File: src/rtl/lfsr_pkg.sv
// Shared constants and the reference step function for the serial LFSR.
// The step function is written for any width up to 64 so the same helper
// serves every parameterisation of lfsr_serial.
package lfsr_pkg;

  localparam int unsigned LFSR_WIDTH_DEF = 11;
  // x^11 + x^9 + 1 : taps on state bits 10 and 8 (maximal length, period 2047)
  localparam logic [10:0] LFSR_POLY_DEF = 11'b10100000000;
  localparam logic [10:0] LFSR_SEED_DEF = 11'b11011011011;

  // One Fibonacci step: shift left, XOR of the tapped bits enters at the LSB.
  // Bits above 'width' are cleared so narrower registers can share the helper.
  function automatic logic [63:0] lfsr_next(input logic [63:0] state,
                                            input logic [63:0] poly,
                                            input int unsigned width);
    logic [63:0] mask;
    logic        fb;
    mask = (width >= 64) ? '1 : ((64'd1 << width) - 64'd1);
    fb   = ^(state & poly & mask);
    return ((state << 1) | {63'd0, fb}) & mask;
  endfunction

endpackage

File: src/rtl/lfsr_serial_if.sv
// Control/data bundle of the serial LFSR: load and step commands in,
// serial bit out. The master side drives commands, the slave is the LFSR.
interface lfsr_serial_if;

  logic ld;
  logic en;
  logic dout;

  modport master (output ld, output en, input dout);
  modport slave  (input ld, input en, output dout);

endinterface

File: src/rtl/lfsr_serial.sv
// Fibonacci LFSR with a registered one-bit serial output.
// The seed is taken only when a load coincides with a step enable; dout is
// the state MSB delayed by one clock and is refreshed on every edge, so a
// frozen register shows a constant bit. An all-zero state is a lock-up state
// left only by a load.
module lfsr_serial
  import lfsr_pkg::*;
#(
  parameter int unsigned               LFSR_WIDTH      = LFSR_WIDTH_DEF,
  parameter logic [LFSR_WIDTH-1:0]     LFSR_POLYNOMIAL = LFSR_POLY_DEF,
  parameter logic [LFSR_WIDTH-1:0]     LFSR_SEED       = LFSR_SEED_DEF
) (
  input  logic          clk,
  input  logic          reset,
  lfsr_serial_if.slave  bus
);

  // Reject parameter sets that cannot produce a useful sequence.
  if (LFSR_WIDTH < 2) begin : g_bad_width
    $error("lfsr_serial: LFSR_WIDTH must be at least 2");
  end
  if (LFSR_SEED == '0) begin : g_bad_seed
    $error("lfsr_serial: LFSR_SEED must be non-zero");
  end
  if (LFSR_POLYNOMIAL[LFSR_WIDTH-1] == 1'b0) begin : g_bad_poly
    $error("lfsr_serial: LFSR_POLYNOMIAL needs the MSB tap set");
  end

  logic [LFSR_WIDTH-1:0] state_q;
  logic [LFSR_WIDTH-1:0] state_d;
  logic                  fb;
  logic                  dout_q;

  // Feedback bit and next-state selection (load beats step; en gates both).
  always_comb begin
    fb      = ^(state_q & LFSR_POLYNOMIAL);
    state_d = state_q;
    if (bus.en) begin
      if (bus.ld) begin
        state_d = LFSR_SEED;
      end else begin
        state_d = {state_q[LFSR_WIDTH-2:0], fb};
      end
    end
  end

  // State and output registers; synchronous reset overrides load and step.
  always_ff @(posedge clk) begin
    if (reset) begin
      state_q <= '0;
      dout_q  <= 1'b0;
    end else begin
      state_q <= state_d;
      dout_q  <= state_q[LFSR_WIDTH-1];
    end
  end

  assign bus.dout = dout_q;

endmodule

File: src/flat_wrapper.sv
// flat-port wrapper written by rule: the top's interface ports become plain ports
module lfsr_serial_flat import lfsr_pkg::*;
#(
  parameter int unsigned               LFSR_WIDTH      = LFSR_WIDTH_DEF,
  parameter logic [LFSR_WIDTH-1:0]     LFSR_POLYNOMIAL = LFSR_POLY_DEF,
  parameter logic [LFSR_WIDTH-1:0]     LFSR_SEED       = LFSR_SEED_DEF
)
  (clk, reset, bus_ld, bus_en, bus_dout);
  lfsr_serial_if bus_i ();
  input  logic clk;
  input  logic reset;
  input wire logic [$bits(bus_i.ld)-1:0] bus_ld;
  input wire logic [$bits(bus_i.en)-1:0] bus_en;
  output wire logic [$bits(bus_i.dout)-1:0] bus_dout;
  assign bus_i.ld = bus_ld;
  assign bus_i.en = bus_en;
  assign bus_dout = bus_i.dout;
  lfsr_serial #(.LFSR_WIDTH(LFSR_WIDTH), .LFSR_POLYNOMIAL(LFSR_POLYNOMIAL), .LFSR_SEED(LFSR_SEED)) u_core (.clk(clk), .reset(reset), .bus(bus_i));
endmodule
File: config.mk
export PLATFORM = ihp-sg13g2
export DESIGN_NAME = lfsr_serial_flat
export DESIGN_NICKNAME = d
export VERILOG_FILES = /design/src/rtl/lfsr_pkg.sv /design/src/rtl/lfsr_serial_if.sv /design/src/rtl/lfsr_serial.sv /design/src/flat_wrapper.sv
export SDC_FILE = /design/constraint.sdc
export NUM_CORES = 1
export LEC_CHECK = 0
export BUFFER_PORTS_ARGS = -buffer_cell sg13g2_buf_1
export CORE_AREA = 20 20 83 86
export CTS_CLUSTER_DIAMETER = 30
export DETAILED_ROUTE_END_ITERATION = 12
export DIE_AREA = 0 0 103 106
export GPL_TIMING_DRIVEN = 0
export SYNTH_ARGS = -nofsm -noshare
export SYNTH_HDL_FRONTEND = slang
export SYNTH_SLANG_ARGS = --single-unit
File: constraint.sdc
create_clock -name clk -period 0.8 [get_ports clk]
set_input_delay 0 -clock clk [delete_from_list [all_inputs] [get_ports clk]]
set_output_delay 0 -clock clk [all_outputs]
set_load 0.05 [all_outputs]
After elaboration in Yosys (flattened, before gate mapping)

Cells that the tools add are included.

Muxes and demuxes: 1
Reductions and logical operators: 1

Operators with widths:

| operator             | count |
|---|---|
| 11-bit 2-to-1 mux    | 1 |
| 11-bit XOR reduction | 1 |

Register bits: 12
Input port bits: 4
Output and inout bits: 1
Logic and storage cells: 4

Depth between registers and ports, before layout

Gate-level depths: netlist of run 1.

Depth after elaboration: 2
Depth in mapped cells: 3
Depth with buffers taken out: 2

Worst setup path before layout of run 1

OpenSTA, ideal clock, no wires.

Path type: reg2reg
From: register u_core.state_q[8]
To: register u_core.state_q[0]
Library setup time: 0.138 ns
Arrival time: 0.370 ns
Required time: 0.662 ns
Slack: 0.292 ns
Stages on the path, launching flop included: 3
Path buffers: 0
Period minus slack after synthesis: 0.508 ns
Cells stage by stage: dfrbpq_1 -> xnor2_1 -> a221oi_1

Longest elaborated chain between the ends: 2

RTL lines:

| item                   | line              | source |
|---|---|---|
| start, declared        | lfsr_serial.sv:29 | `logic [LFSR_WIDTH-1:0] state_q;` |
| start signal, assigned | lfsr_serial.sv:53 | `state_q <= state_d;` |
| 11-bit XOR reduction   | lfsr_serial.sv:36 | `fb = ^(state_q & LFSR_POLYNOMIAL);` |
| 11-bit 2-to-1 mux      | lfsr_serial.sv:39 | `if (bus.ld) begin` |

No other way between the ends.
A chain may end at the register's enable or synchronous reset.

Final worst setup path of run 1

From: input reset
To: register u_core.state_q[7]

RTL lines:

| item            | line               | source |
|---|---|---|
| start, declared | flat_wrapper.sv:11 | `input logic reset;` |

No word-level cell between the ends.

==> impl_metrics.py, run 1 <==
metrics = {
    "place": {
        "preCtsSetupSlack_ns": 0.0771,
        "dp_hpwl_mm": 1.05,
        "finalWeightedCongestion": 0.473,
        "numPortBuffers": 4,
    },
    "floorplanning": {
        "core_mm2": 0.00377,
        "die_x_um": 103,
        "rows": 16,
        "die-area_mm2": 0.0109,
        "fp.dieH_um": 106,
        "pin_count": 5,
        "tapCellCount": 0,
        "initial_core_util": 0.269,
    },
    "setup_path": {
        "cp_cell_sequence": "dlygate4sd3_1, buf_1, buf_2, buf_1, a21oi_1",
        "path_delay_family": "buffers and inverters",
        "r2r-end": "u_core.state_q[0]$_SDFFE_PP0P_",
        "crit_top_cell": "buf_1",
        "endpoint_kind": "register",
        "reg2regPathDepth": 2,
        "timing.rr.start": "u_core.state_q[8]$_SDFFE_PP0P_",
        "required_ns": 0.84,
        "crit_path_start_kind": "primary input",
        "crit_buf_inv": 4,
        "worstPathMaxFanout": 8,
        "critPathKind": "in -> reg",
        "crit_path_max_incr_delay_ns": 0.36,
        "crit_slowest_cell": "dlygate4sd3_1",
        "timing.reg2reg.setup_slack_ns": 0.23,
        "critical_path_arrival_ns": 0.79,
    },
    "clock_tree": {
        "clk_pin_slew_worst_paths_ns": 0.07,
        "clk_latency_ns": 0.16,
        "cts_buffers": 3,
        "clockRootBuffer": "buf_2",
        "postCtsHoldBufs": 1,
        "htree_levels": 1,
        "clockBufferDepth": 2,
        "tritoncts": "built",
        "cts_sinks": 12,
        "cts_resized": 0,
        "cts_setup_buffers": 0,
    },
    "job": {
        "max_cap_violations": 0,
    },
    "global_routing": {
        "grt_usage": 0.0192,
        "use_metal2": 0.0437,
        "use_metal4": 0,
        "grt_use_metal3": 0.0342,
        "first_global_vias": 412,
        "busiest_layer": "Metal2",
        "antenna_found_initial": 0,
        "grt_max_degree": 9,
        "grt_pass1_wl_mm": 2.30,
        "grt_overflow_total": 0,
    },
    "sta": {
        "tightest_slew_ns": 0.217,
        "drv_fanout": 0,
        "maxSlewHeadroom": 0.914,
        "fin_crit_ns": 0.751,
        "whs_ns": 0.0758,
        "setup_slack_ns": 0.0485,
        "drv_slew": 0,
        "fin_skew_ns": 0.00318,
        "clock.fmax_mhz": 1330,
        "fin_tns_setup_ns": 0,
        "finalSetupViolations": 0,
        "finalCritPeriodShare": 0.939,
        "timing_hold_violations_final": 0,
        "rsz0062_at_grt": "no",
    },
    "logic_synthesis": {
        "ys_seq_elements": 12,
        "yosysWarnings": 1,
        "yosysUniqueCellTypes": 12,
        "yosysMostFrequentCell": "dfrbpq_1",
        "synthTopCellsByArea": "dfrbpq_1 (58%), a21oi_1 (8.9%), nand2b_1 (8.9%), buf_8 (7.0%), o21ai_1 (6.2%)",
        "yosysSeqAreaShare": 0.579,
        "synth_top_area_cell": "dfrbpq_1",
        "synth-main-ff-cell": "dfrbpq_1",
        "synthCells": 53,
        "yosysTopAreaCellShare": 0.579,
        "synth_area_per_cell_um2": 19.2,
        "syn_area_mm2": 0.00102,
        "yosys-top-cells-count": "dfrbpq_1 (12), a21oi_1 (10), nand2b_1 (10)",
    },
    "finish": {
        "antenna_cells": 0,
        "syn2layout_area_growth_pct": 17.9,
        "fill_cells": 264,
        "drive_above_1_share": 0.0921,
        "finalNetCount": 82,
    },
    "detailed_routing": {
        "drt_iter0_markers": 18,
        "wl_per_cell_um": 18.1,
        "drt-total-wl_mm": 1.38,
        "dr.pass1.iters": 4,
        "vias_per_cell": 5.33,
        "ant_nets": 0,
        "drc": 0,
        "vias": 405,
    },
    "min_path": {
        "min_to": "u_core.state_q[8]$_SDFFE_PP0P_",
        "hold_path_depth": 3,
        "hold_class": "in -> reg",
        "hp-start": "bus_ld",
    },
    "power": {
        "leakagePower_nw": 163,
        "p_per_area_mw_per_mm2": 943,
        "ir_worst_vdd_v": 0.00625,
    },
    "run_status": {
        "status": "complete, no violations",
    },
}
==> state kept, by name (all words and copies together) (netlist names) <==
name             count
u_core.bus.dout      1
u_core.state_q      11
==> metal layers <==
| metal | wire length, µm | vias up | part of all wire |
|---|---|---|---|
| Metal1 | - | 223 | - |
| Metal2 | 714 | 178 | 0.52 |
| Metal3 | 653 | 4 | 0.47 |
| Metal4 | 10 | 0 | 0.0073 |
| Metal5 | 0 | - | 0 |
==> cells in the final DEF (no fill, tap or decap), drive strengths merged <==
| cell | synthesis | routed |
|---|---|---|
| buf | 4 | 15 |
| dfrbpq | 12 | 12 |
| tiehi | 1 | 12 |
| nand2b | 10 | 10 |
| a21oi | 10 | 10 |
| o21ai | 7 | 7 |
| nand3b | 3 | 3 |
| inv | 2 | 2 |
| nor2b | 2 | 2 |
| xnor2 | 1 | 1 |
| a221oi | 1 | 1 |
| dlygate4sd3 | 0 | 1 |
==> worst min-delay path, stage by stage <==
cell      delay [ns]
buf_1           0.07
nand3b_1        0.08
a21oi_1         0.06
==> power breakdown <==
part           switching, mW  internal [mW]
clock network          0.116         0.0751
registers            0.00962          0.838
logic                 0.0434         0.0469
==> metrics by stage <==
step,total power [mW],utilization,area (µm²),instances
finish,1.13,0.317,1200,76
global route,1.17,0.317,1200,76
CTS,1.14,0.317,1200,76
detailed placement,0.950,0.306,1150,72
global placement,0.944,0.298,1120,68
floorplan,0.926,-,1100,64
==> worst max-delay path by stage <==
| stage | to | startpoint | cells after the start | slack, ns |
|---|---|---|---|---|
| 4_1_cts | u_core.state_q[7]$_SDFFE_PP0P_ | reset | 5 | 0.05 |
| 3_5_place_dp | u_core.state_q[8]$_SDFFE_PP0P_ | bus_en | 5 | 0.08 |
| 6_report | u_core.state_q[7]$_SDFFE_PP0P_ | reset | 5 | 0.05 |
| 3_3_place_gp | u_core.state_q[0]$_SDFFE_PP0P_ | u_core.state_q[10]$_SDFFE_PP0P_ | 2 | 0.27 |
| 5_1_grt | u_core.state_q[7]$_SDFFE_PP0P_ | reset | 5 | 0.02 |
| 2_1_floorplan | u_core.state_q[0]$_SDFFE_PP0P_ | u_core.state_q[8]$_SDFFE_PP0P_ | 2 | 0.29 |
==> final cells by class <==
| class | count | area (µm²) | area share |
|---|---|---|---|
| Sequential cell | 12 | 588 | 0.491 |
| Clock buffer | 3 | 27.2 | 0.0227 |
| Inverter | 2 | 10.9 | 0.00909 |
| Buffer | 4 | 79.8 | 0.0667 |
| Multi-Input combinational cell | 34 | 330 | 0.276 |
| Tie cell | 12 | 87.1 | 0.0727 |
| Timing Repair Buffer | 9 | 74.4 | 0.0621 |
==> cell families (layout without fill, tap and decap cells) <==
group	Yosys count	after routing	synth area share
AO/OA/AOI/OAI	18	18	0.166
flip-flops	12	12	0.579
XOR/XNOR	1	1	0.0143
other	1	12	0.00714
buffers and inverters	6	18	0.0893
AND/OR/NAND/NOR	15	15	0.145
(Power assumes the default switching activity.)
==> inputs of run 2 (changes only) <==
--- a/config.mk
+++ b/config.mk
@@ -10,7 +10,7 @@
 export CTS_CLUSTER_DIAMETER = 30
 export DETAILED_ROUTE_END_ITERATION = 12
 export DIE_AREA = 0 0 103 106
-export GPL_TIMING_DRIVEN = 0
+export PLACE_DENSITY = 0.4
 export SYNTH_ARGS = -nofsm -noshare
 export SYNTH_HDL_FRONTEND = slang
 export SYNTH_SLANG_ARGS = --single-unit
==> run 2 against run 1 <==
  * Final area is 7.3% lower
  * Wire length is 7.5% lower
  * Sequential share of layout area is 3.9 points higher
  * Global-route usage is 0.067 points higher
  * Critical path type is now reg -> reg
  * Critical path depth is 3 lower
  * Clock-buffer cell count stayed put
  * Sequential power hardly changed
  * Power is 2.1% lower
  * Die area stayed put
  * Critical endpoint is now u_core.state_q[0]$_SDFFE_PP0P_
  * Cell count is 5.3% lower
  * Register-to-register slack hardly changed
  * Clock power hardly changed
==> impl_metrics.py, run 2 (synthesized netlist as in run 1, its figures left out) <==
metrics = {
    "run_status": {
        "status": "complete, no violations",
    },
    "floorplanning": {
        "fp.dieH_um": 106,
        "die-area_mm2": 0.0109,
        "die_x_um": 103,
        "pin_count": 5,
        "tapCellCount": 0,
        "rows": 16,
        "initial_core_util": 0.269,
        "core_mm2": 0.00377,
    },
    "setup_path": {
        "critical_path_arrival_ns": 0.60,
        "crit_path_start_kind": "register",
        "endpoint_kind": "register",
        "crit_slowest_cell": "dfrbpq_1",
        "critPathKind": "reg -> reg",
        "path_delay_family": "flip-flops",
        "worstPathMaxFanout": 3,
        "cp_cell_sequence": "xnor2_1, a221oi_1",
        "required_ns": 0.82,
        "crit_buf_inv": 0,
        "crit_path_max_incr_delay_ns": 0.21,
    },
    "finish": {
        "largest_reg_flops": 11,
        "antenna_cells": 0,
        "max_flop_register": "u_core.state_q",
        "final_cell_mix": "dfrbpq_1 (12), tiehi (12), nand2b_1 (10), a21oi_1 (10), buf_1 (8)",
        "drive_above_1_share": 0.0556,
        "ff_latch_area_um2": 588,
        "fill_cells": 271,
        "utilization": 0.294,
        "design_area_mm2": 0.00111,
        "final_cell_count_no_fill": 72,
        "multi_input_area_um2": 330,
        "finalNetCount": 78,
        "syn2layout_area_growth_pct": 9.29,
    },
    "power": {
        "p_seq_frac": 0.767,
        "switching_share": 0.146,
        "ir_worst_vdd_v": 0.00446,
        "power_frac_clock": 0.171,
        "p_per_area_mw_per_mm2": 996,
        "leakagePower_nw": 166,
        "total_power_mw": 1.11,
        "combPwrFrac": 0.062,
        "p_int_mw": 0.944,
        "power_switching_mw": 0.162,
    },
    "detailed_routing": {
        "dr.pass1.iters": 4,
        "wl_metal3_um": 630,
        "metal4_length_um": 7,
        "vias_per_cell": 5.18,
        "wl_metal2_um": 638,
        "drt-total-wl_mm": 1.28,
        "drc": 0,
        "ant_nets": 0,
        "wl_per_cell_um": 17.7,
        "vias": 373,
        "drt_iter0_markers": 22,
    },
    "sta": {
        "fin_crit_ns": 0.578,
        "drv_slew": 0,
        "drv_fanout": 0,
        "whs_ns": 0.0745,
        "timing_hold_violations_final": 0,
        "setup_slack_ns": 0.222,
        "fin_tns_setup_ns": 0,
        "tightest_slew_ns": 0.217,
        "rsz0062_at_grt": "no",
        "clock.fmax_mhz": 1730,
        "finalCritPeriodShare": 0.722,
        "fin_skew_ns": 0.00399,
        "finalSetupViolations": 0,
        "maxSlewHeadroom": 0.914,
    },
    "global_routing": {
        "grt_max_degree": 9,
        "grt_overflow_total": 0,
        "grt_usage": 0.0198,
        "antenna_found_initial": 0,
        "first_global_vias": 397,
        "grt_pass1_wl_mm": 2.22,
    },
    "place": {
        "preCtsSetupSlack_ns": 0.216,
        "dp_cells": 69,
        "placed_cell_area_mm2": 0.00108,
        "finalWeightedCongestion": 0.466,
        "dp_hpwl_um": 982,
        "numPortBuffers": 4,
    },
    "clock_tree": {
        "cts_setup_buffers": 0,
        "cts_resized": 0,
        "clockRootBuffer": "buf_2",
        "cts_sinks": 12,
        "clk_pin_slew_worst_paths_ns": 0.07,
        "cts_buffers": 3,
        "tritoncts": "built",
        "clk_latency_ns": 0.16,
        "clockBufferDepth": 2,
        "postCtsHoldBufs": 0,
        "htree_levels": 1,
    },
    "job": {
        "max_cap_violations": 0,
    },
    "min_path": {
        "hold_class": "in -> reg",
    },
}
-- run 2: power by group through the flow --
stage / registers [mW] / clock network, mW / logic, mW
5_1_grt: 0.849 / 0.219 / 0.0788
2_1_floorplan: 0.864 / 0 / 0.0626
4_1_cts: 0.848 / 0.198 / 0.0692
3_3_place_gp: 0.865 / 0 / 0.0697
6_report: 0.849 / 0.189 / 0.0686
3_5_place_dp: 0.864 / 0 / 0.0688
-- run 2: path summary, 6_finish.rpt --
kind	start	depth (start not counted)	end	slack [ns]
worst min register to register	u_core.state_q[10]$_SDFFE_PP0P_	1	u_core.bus.dout$_SDFF_PP0_	0.31
worst max register to register	u_core.state_q[8]$_SDFFE_PP0P_	2	u_core.state_q[0]$_SDFFE_PP0P_	0.22
worst min-delay path	reset	2	u_core.state_q[6]$_SDFFE_PP0P_	0.07
worst max-delay path	u_core.state_q[8]$_SDFFE_PP0P_	2	u_core.state_q[0]$_SDFFE_PP0P_	0.22
-- run 2: area by class of cell --
cell class | instances | area share
multi-input combinational | 34 | 0.297
timing repair buffer | 9 | 0.0605
tie | 12 | 0.0784
inverter | 2 | 0.00980
sequential | 12 | 0.529
clock buffer | 3 | 0.0245
-- run 2: per-layer routing --
layer,vias up,global-route usage,share of wire
Metal5,-,0,0
Metal4,0,0,0.0055
Metal3,2,0.0349,0.49
Metal2,156,0.0460,0.50
Metal1,215,-,-
-- run 2: worst register-to-register path: stages (launching register included) --
cell,delay [ns]
dfrbpq_1,0.21
xnor2_1,0.10
a221oi_1,0.12
==> inputs of run 3 (changes only) <==
--- a/config.mk
+++ b/config.mk
@@ -5,12 +5,13 @@
 export SDC_FILE = /design/constraint.sdc
 export NUM_CORES = 1
 export LEC_CHECK = 0
+export ABC_AREA = 1
 export BUFFER_PORTS_ARGS = -buffer_cell sg13g2_buf_1
 export CORE_AREA = 20 20 83 86
 export CTS_CLUSTER_DIAMETER = 30
 export DETAILED_ROUTE_END_ITERATION = 12
 export DIE_AREA = 0 0 103 106
-export PLACE_DENSITY = 0.4
+export PLACE_DENSITY = 0.38
 export SYNTH_ARGS = -nofsm -noshare
 export SYNTH_HDL_FRONTEND = slang
 export SYNTH_SLANG_ARGS = --single-unit
==> run 3 against run 2 <==
  * Worst hold slack got worse by 0.062 ns
  * Setup slack improved by 0.0056 ns
  * Via count fell by 1.1%
  * First-iteration DRC count rose by 18%
  * Core utilization fell by 0.096 points
  * Largest power group unchanged
  * Global-route usage rose by 0.15 points
  * Cell count rose by 4.2%
  * Final area fell by 0.33%
  * Die area did not move
  * Clock power rose by 3%
==> impl_metrics.py, run 3 <==
metrics = {
    "logic_synthesis": {
        "synth_top_area_cell": "dfrbpq_1",
        "yosysTopAreaCellShare": 0.606,
        "synthCells": 55,
        "yosysWarnings": 1,
        "ys_seq_elements": 12,
        "syn_area_um2": 971,
        "synth-main-ff-cell": "dfrbpq_1",
        "yosysUniqueCellTypes": 13,
        "synth_area_per_cell_um2": 17.6,
        "synthTopCellsByArea": "dfrbpq_1 (61%), a21oi_1 (7.5%), o21ai_1 (6.5%), inv_1 (5.0%), a21oi_2 (4.5%)",
        "yosys-top-cells-count": "dfrbpq_1 (12), inv_1 (9), a21oi_1 (8)",
        "yosysSeqAreaShare": 0.606,
        "yosysMostFrequentCell": "dfrbpq_1",
    },
    "clock_tree": {
        "clockBufferDepth": 2,
        "cts_setup_buffers": 0,
        "cts_sinks": 12,
        "cts_resized": 0,
        "cts_buffers": 3,
        "tritoncts": "built",
        "postCtsHoldBufs": 0,
        "clk_pin_slew_worst_paths_ns": 0.07,
        "clockRootBuffer": "buf_2",
        "htree_levels": 1,
        "clk_latency_ns": 0.17,
    },
    "sta": {
        "maxSlewHeadroom": 0.914,
        "fin_crit_ns": 0.572,
        "drv_fanout": 0,
        "finalSetupViolations": 0,
        "finalCritPeriodShare": 0.715,
        "rsz0062_at_grt": "no",
        "fin_tns_setup_ns": 0,
        "whs_ns": 0.0129,
        "clock.fmax_mhz": 1750,
        "fin_skew_ns": 0.000180,
        "drv_slew": 0,
        "setup_slack_ns": 0.228,
        "timing_hold_violations_final": 0,
        "tightest_slew_ns": 0.216,
    },
    "place": {
        "placed_cell_area_mm2": 0.00108,
        "finalWeightedCongestion": 0.453,
        "numPortBuffers": 4,
        "dp_hpwl_mm": 1.03,
        "preCtsSetupSlack_ns": 0.137,
    },
    "power": {
        "p_int_mw": 0.940,
        "ir_worst_vdd_v": 0.00548,
        "p_seq_frac": 0.766,
        "switching_share": 0.158,
        "combPwrFrac": 0.059,
        "power_frac_clock": 0.175,
        "leakagePower_nw": 169,
        "power_switching_mw": 0.177,
        "p_per_area_mw_per_mm2": 1010,
        "total_power_mw": 1.12,
    },
    "finish": {
        "fill_cells": 260,
        "design_area_mm2": 0.00111,
        "drive_above_1_share": 0.160,
        "largest_reg_flops": 11,
        "finalNetCount": 81,
        "syn2layout_area_growth_pct": 14.0,
        "max_flop_register": "u_core.state_q",
        "ff_latch_area_um2": 588,
        "antenna_cells": 0,
        "multi_input_area_um2": 292,
        "final_cell_mix": "dfrbpq_1 (12), tiehi (12), inv_1 (9), a21oi_1 (8), o21ai_1 (7)",
    },
    "setup_path": {
        "timing.reg2reg.setup_slack_ns": 0.23,
        "timing.rr.start": "u_core.state_q[8]$_SDFFE_PP0P_",
        "crit_path_start_kind": "register",
        "r2r-end": "u_core.state_q[0]$_SDFFE_PP0P_",
        "required_ns": 0.86,
        "critPathKind": "reg -> reg",
        "crit_buf_inv": 1,
        "crit_path_max_incr_delay_ns": 0.21,
        "crit_slowest_cell": "dfrbpq_1",
        "critical_path_arrival_ns": 0.63,
        "reg2regPathDepth": 5,
        "worstPathMaxFanout": 3,
        "cp_cell_sequence": "inv_1, nand2_1, nand2_1, nor2b_1, nor2b_1",
        "path_delay_family": "flip-flops",
        "endpoint_kind": "register",
    },
    "detailed_routing": {
        "drt-total-wl_mm": 1.32,
        "ant_nets": 0,
        "vias": 369,
        "vias_per_cell": 4.92,
        "dr.pass1.iters": 2,
        "wl_metal3_um": 612,
        "highest_layer": "Metal3",
        "wl_metal2_um": 710,
        "metal4_length_um": 0,
        "drc": 0,
        "drt_iter0_markers": 26,
        "wl_per_cell_um": 17.6,
    },
    "floorplanning": {
        "fp.dieH_um": 106,
        "die_x_um": 103,
        "tapCellCount": 0,
        "pin_count": 5,
        "core_mm2": 0.00377,
        "die-area_mm2": 0.0109,
        "initial_core_util": 0.257,
        "rows": 16,
    },
    "global_routing": {
        "antenna_found_initial": 0,
        "grt_pass1_wl_mm": 2.46,
        "grt_usage": 0.0214,
        "grt_max_degree": 8,
        "grt_overflow_total": 0,
        "first_global_vias": 411,
    },
    "min_path": {
        "min_to": "u_core.state_q[2]$_SDFFE_PP0P_",
        "hold_class": "in -> reg",
        "hold_path_depth": 2,
        "hp-start": "reset",
    },
    "job": {
        "max_cap_violations": 0,
    },
    "run_status": {
        "status": "complete, no violations",
    },
}
[run 3: cell count changes in the layout (fill, tap and decap cells not counted), sizes merged]
| cell | before | now |
|---|---|---|
| nand3b | 3 | 0 |
| a221oi | 1 | 0 |
| inv | 2 | 10 |
| buf | 12 | 10 |
| nand2b | 10 | 0 |
| a21oi | 10 | 11 |
| xnor2 | 1 | 0 |
| nand2 | 0 | 9 |
| nor2 | 0 | 2 |
[run 3: metal layers]
layer | up-vias | track usage
Metal4 | 0 | 0
Metal5 | - | 0
Metal2 | 156 | 0.0561
Metal1 | 213 | -
Metal3 | 0 | 0.0329
[run 3: stage by stage]
step                std cells   util
CTS                        75  0.293
global placement           72  0.286
floorplan                  66      -
detailed placement         72  0.286
global route               75  0.293
finish                     75  0.293
[run 3: cells by family after synthesis]
group / count (synthesis) / share of synthesized area
buffers and inverters: 11 / 0.0860
other: 1 / 0.00748
AOI/OAI and AO/OA: 18 / 0.185
and+or+nand+nor: 13 / 0.116
DFF: 12 / 0.606
[run 3: power groups by stage]
| stage | clock network (mW) | logic [mW] | registers [mW] |
|---|---|---|---|
| global route | 0.234 | 0.0779 | 0.854 |
| global placement | 0 | 0.0687 | 0.871 |
| finish | 0.195 | 0.0663 | 0.855 |
| floorplan | 0 | 0.0447 | 0.871 |
| CTS | 0.206 | 0.0671 | 0.854 |
| detailed placement | 0 | 0.0669 | 0.870 |
[run 3: worst max path at each step]
stage / from / endpoint / slack, ns / cells after the start
global route: u_core.state_q[8]$_SDFFE_PP0P_ / u_core.state_q[0]$_SDFFE_PP0P_ / 0.16 / 5
detailed placement: bus_en / u_core.state_q[5]$_SDFFE_PP0P_ / 0.14 / 6
floorplan: u_core.state_q[8]$_SDFFE_PP0P_ / u_core.state_q[0]$_SDFFE_PP0P_ / 0.31 / 5
finish: u_core.state_q[8]$_SDFFE_PP0P_ / u_core.state_q[0]$_SDFFE_PP0P_ / 0.23 / 5
CTS: u_core.state_q[8]$_SDFFE_PP0P_ / u_core.state_q[0]$_SDFFE_PP0P_ / 0.20 / 5
global placement: bus_en / u_core.state_q[5]$_SDFFE_PP0P_ / 0.15 / 6
[run 3: worst register-to-register path, stage delays in order, from the launching register on]
cell	delay (ns)
dfrbpq_1	0.21
inv_1	0.05
nand2_1	0.04
nand2_1	0.05
nor2b_1	0.07
nor2b_1	0.04
[run 3: layout make-up]
cell class	count	share of cell area
flip-flops and latches	12	0.531
multi-input cells	31	0.264
tie cells	12	0.0787
inverters	10	0.0541
repair buffers	7	0.0475
clock buffers	3	0.0246
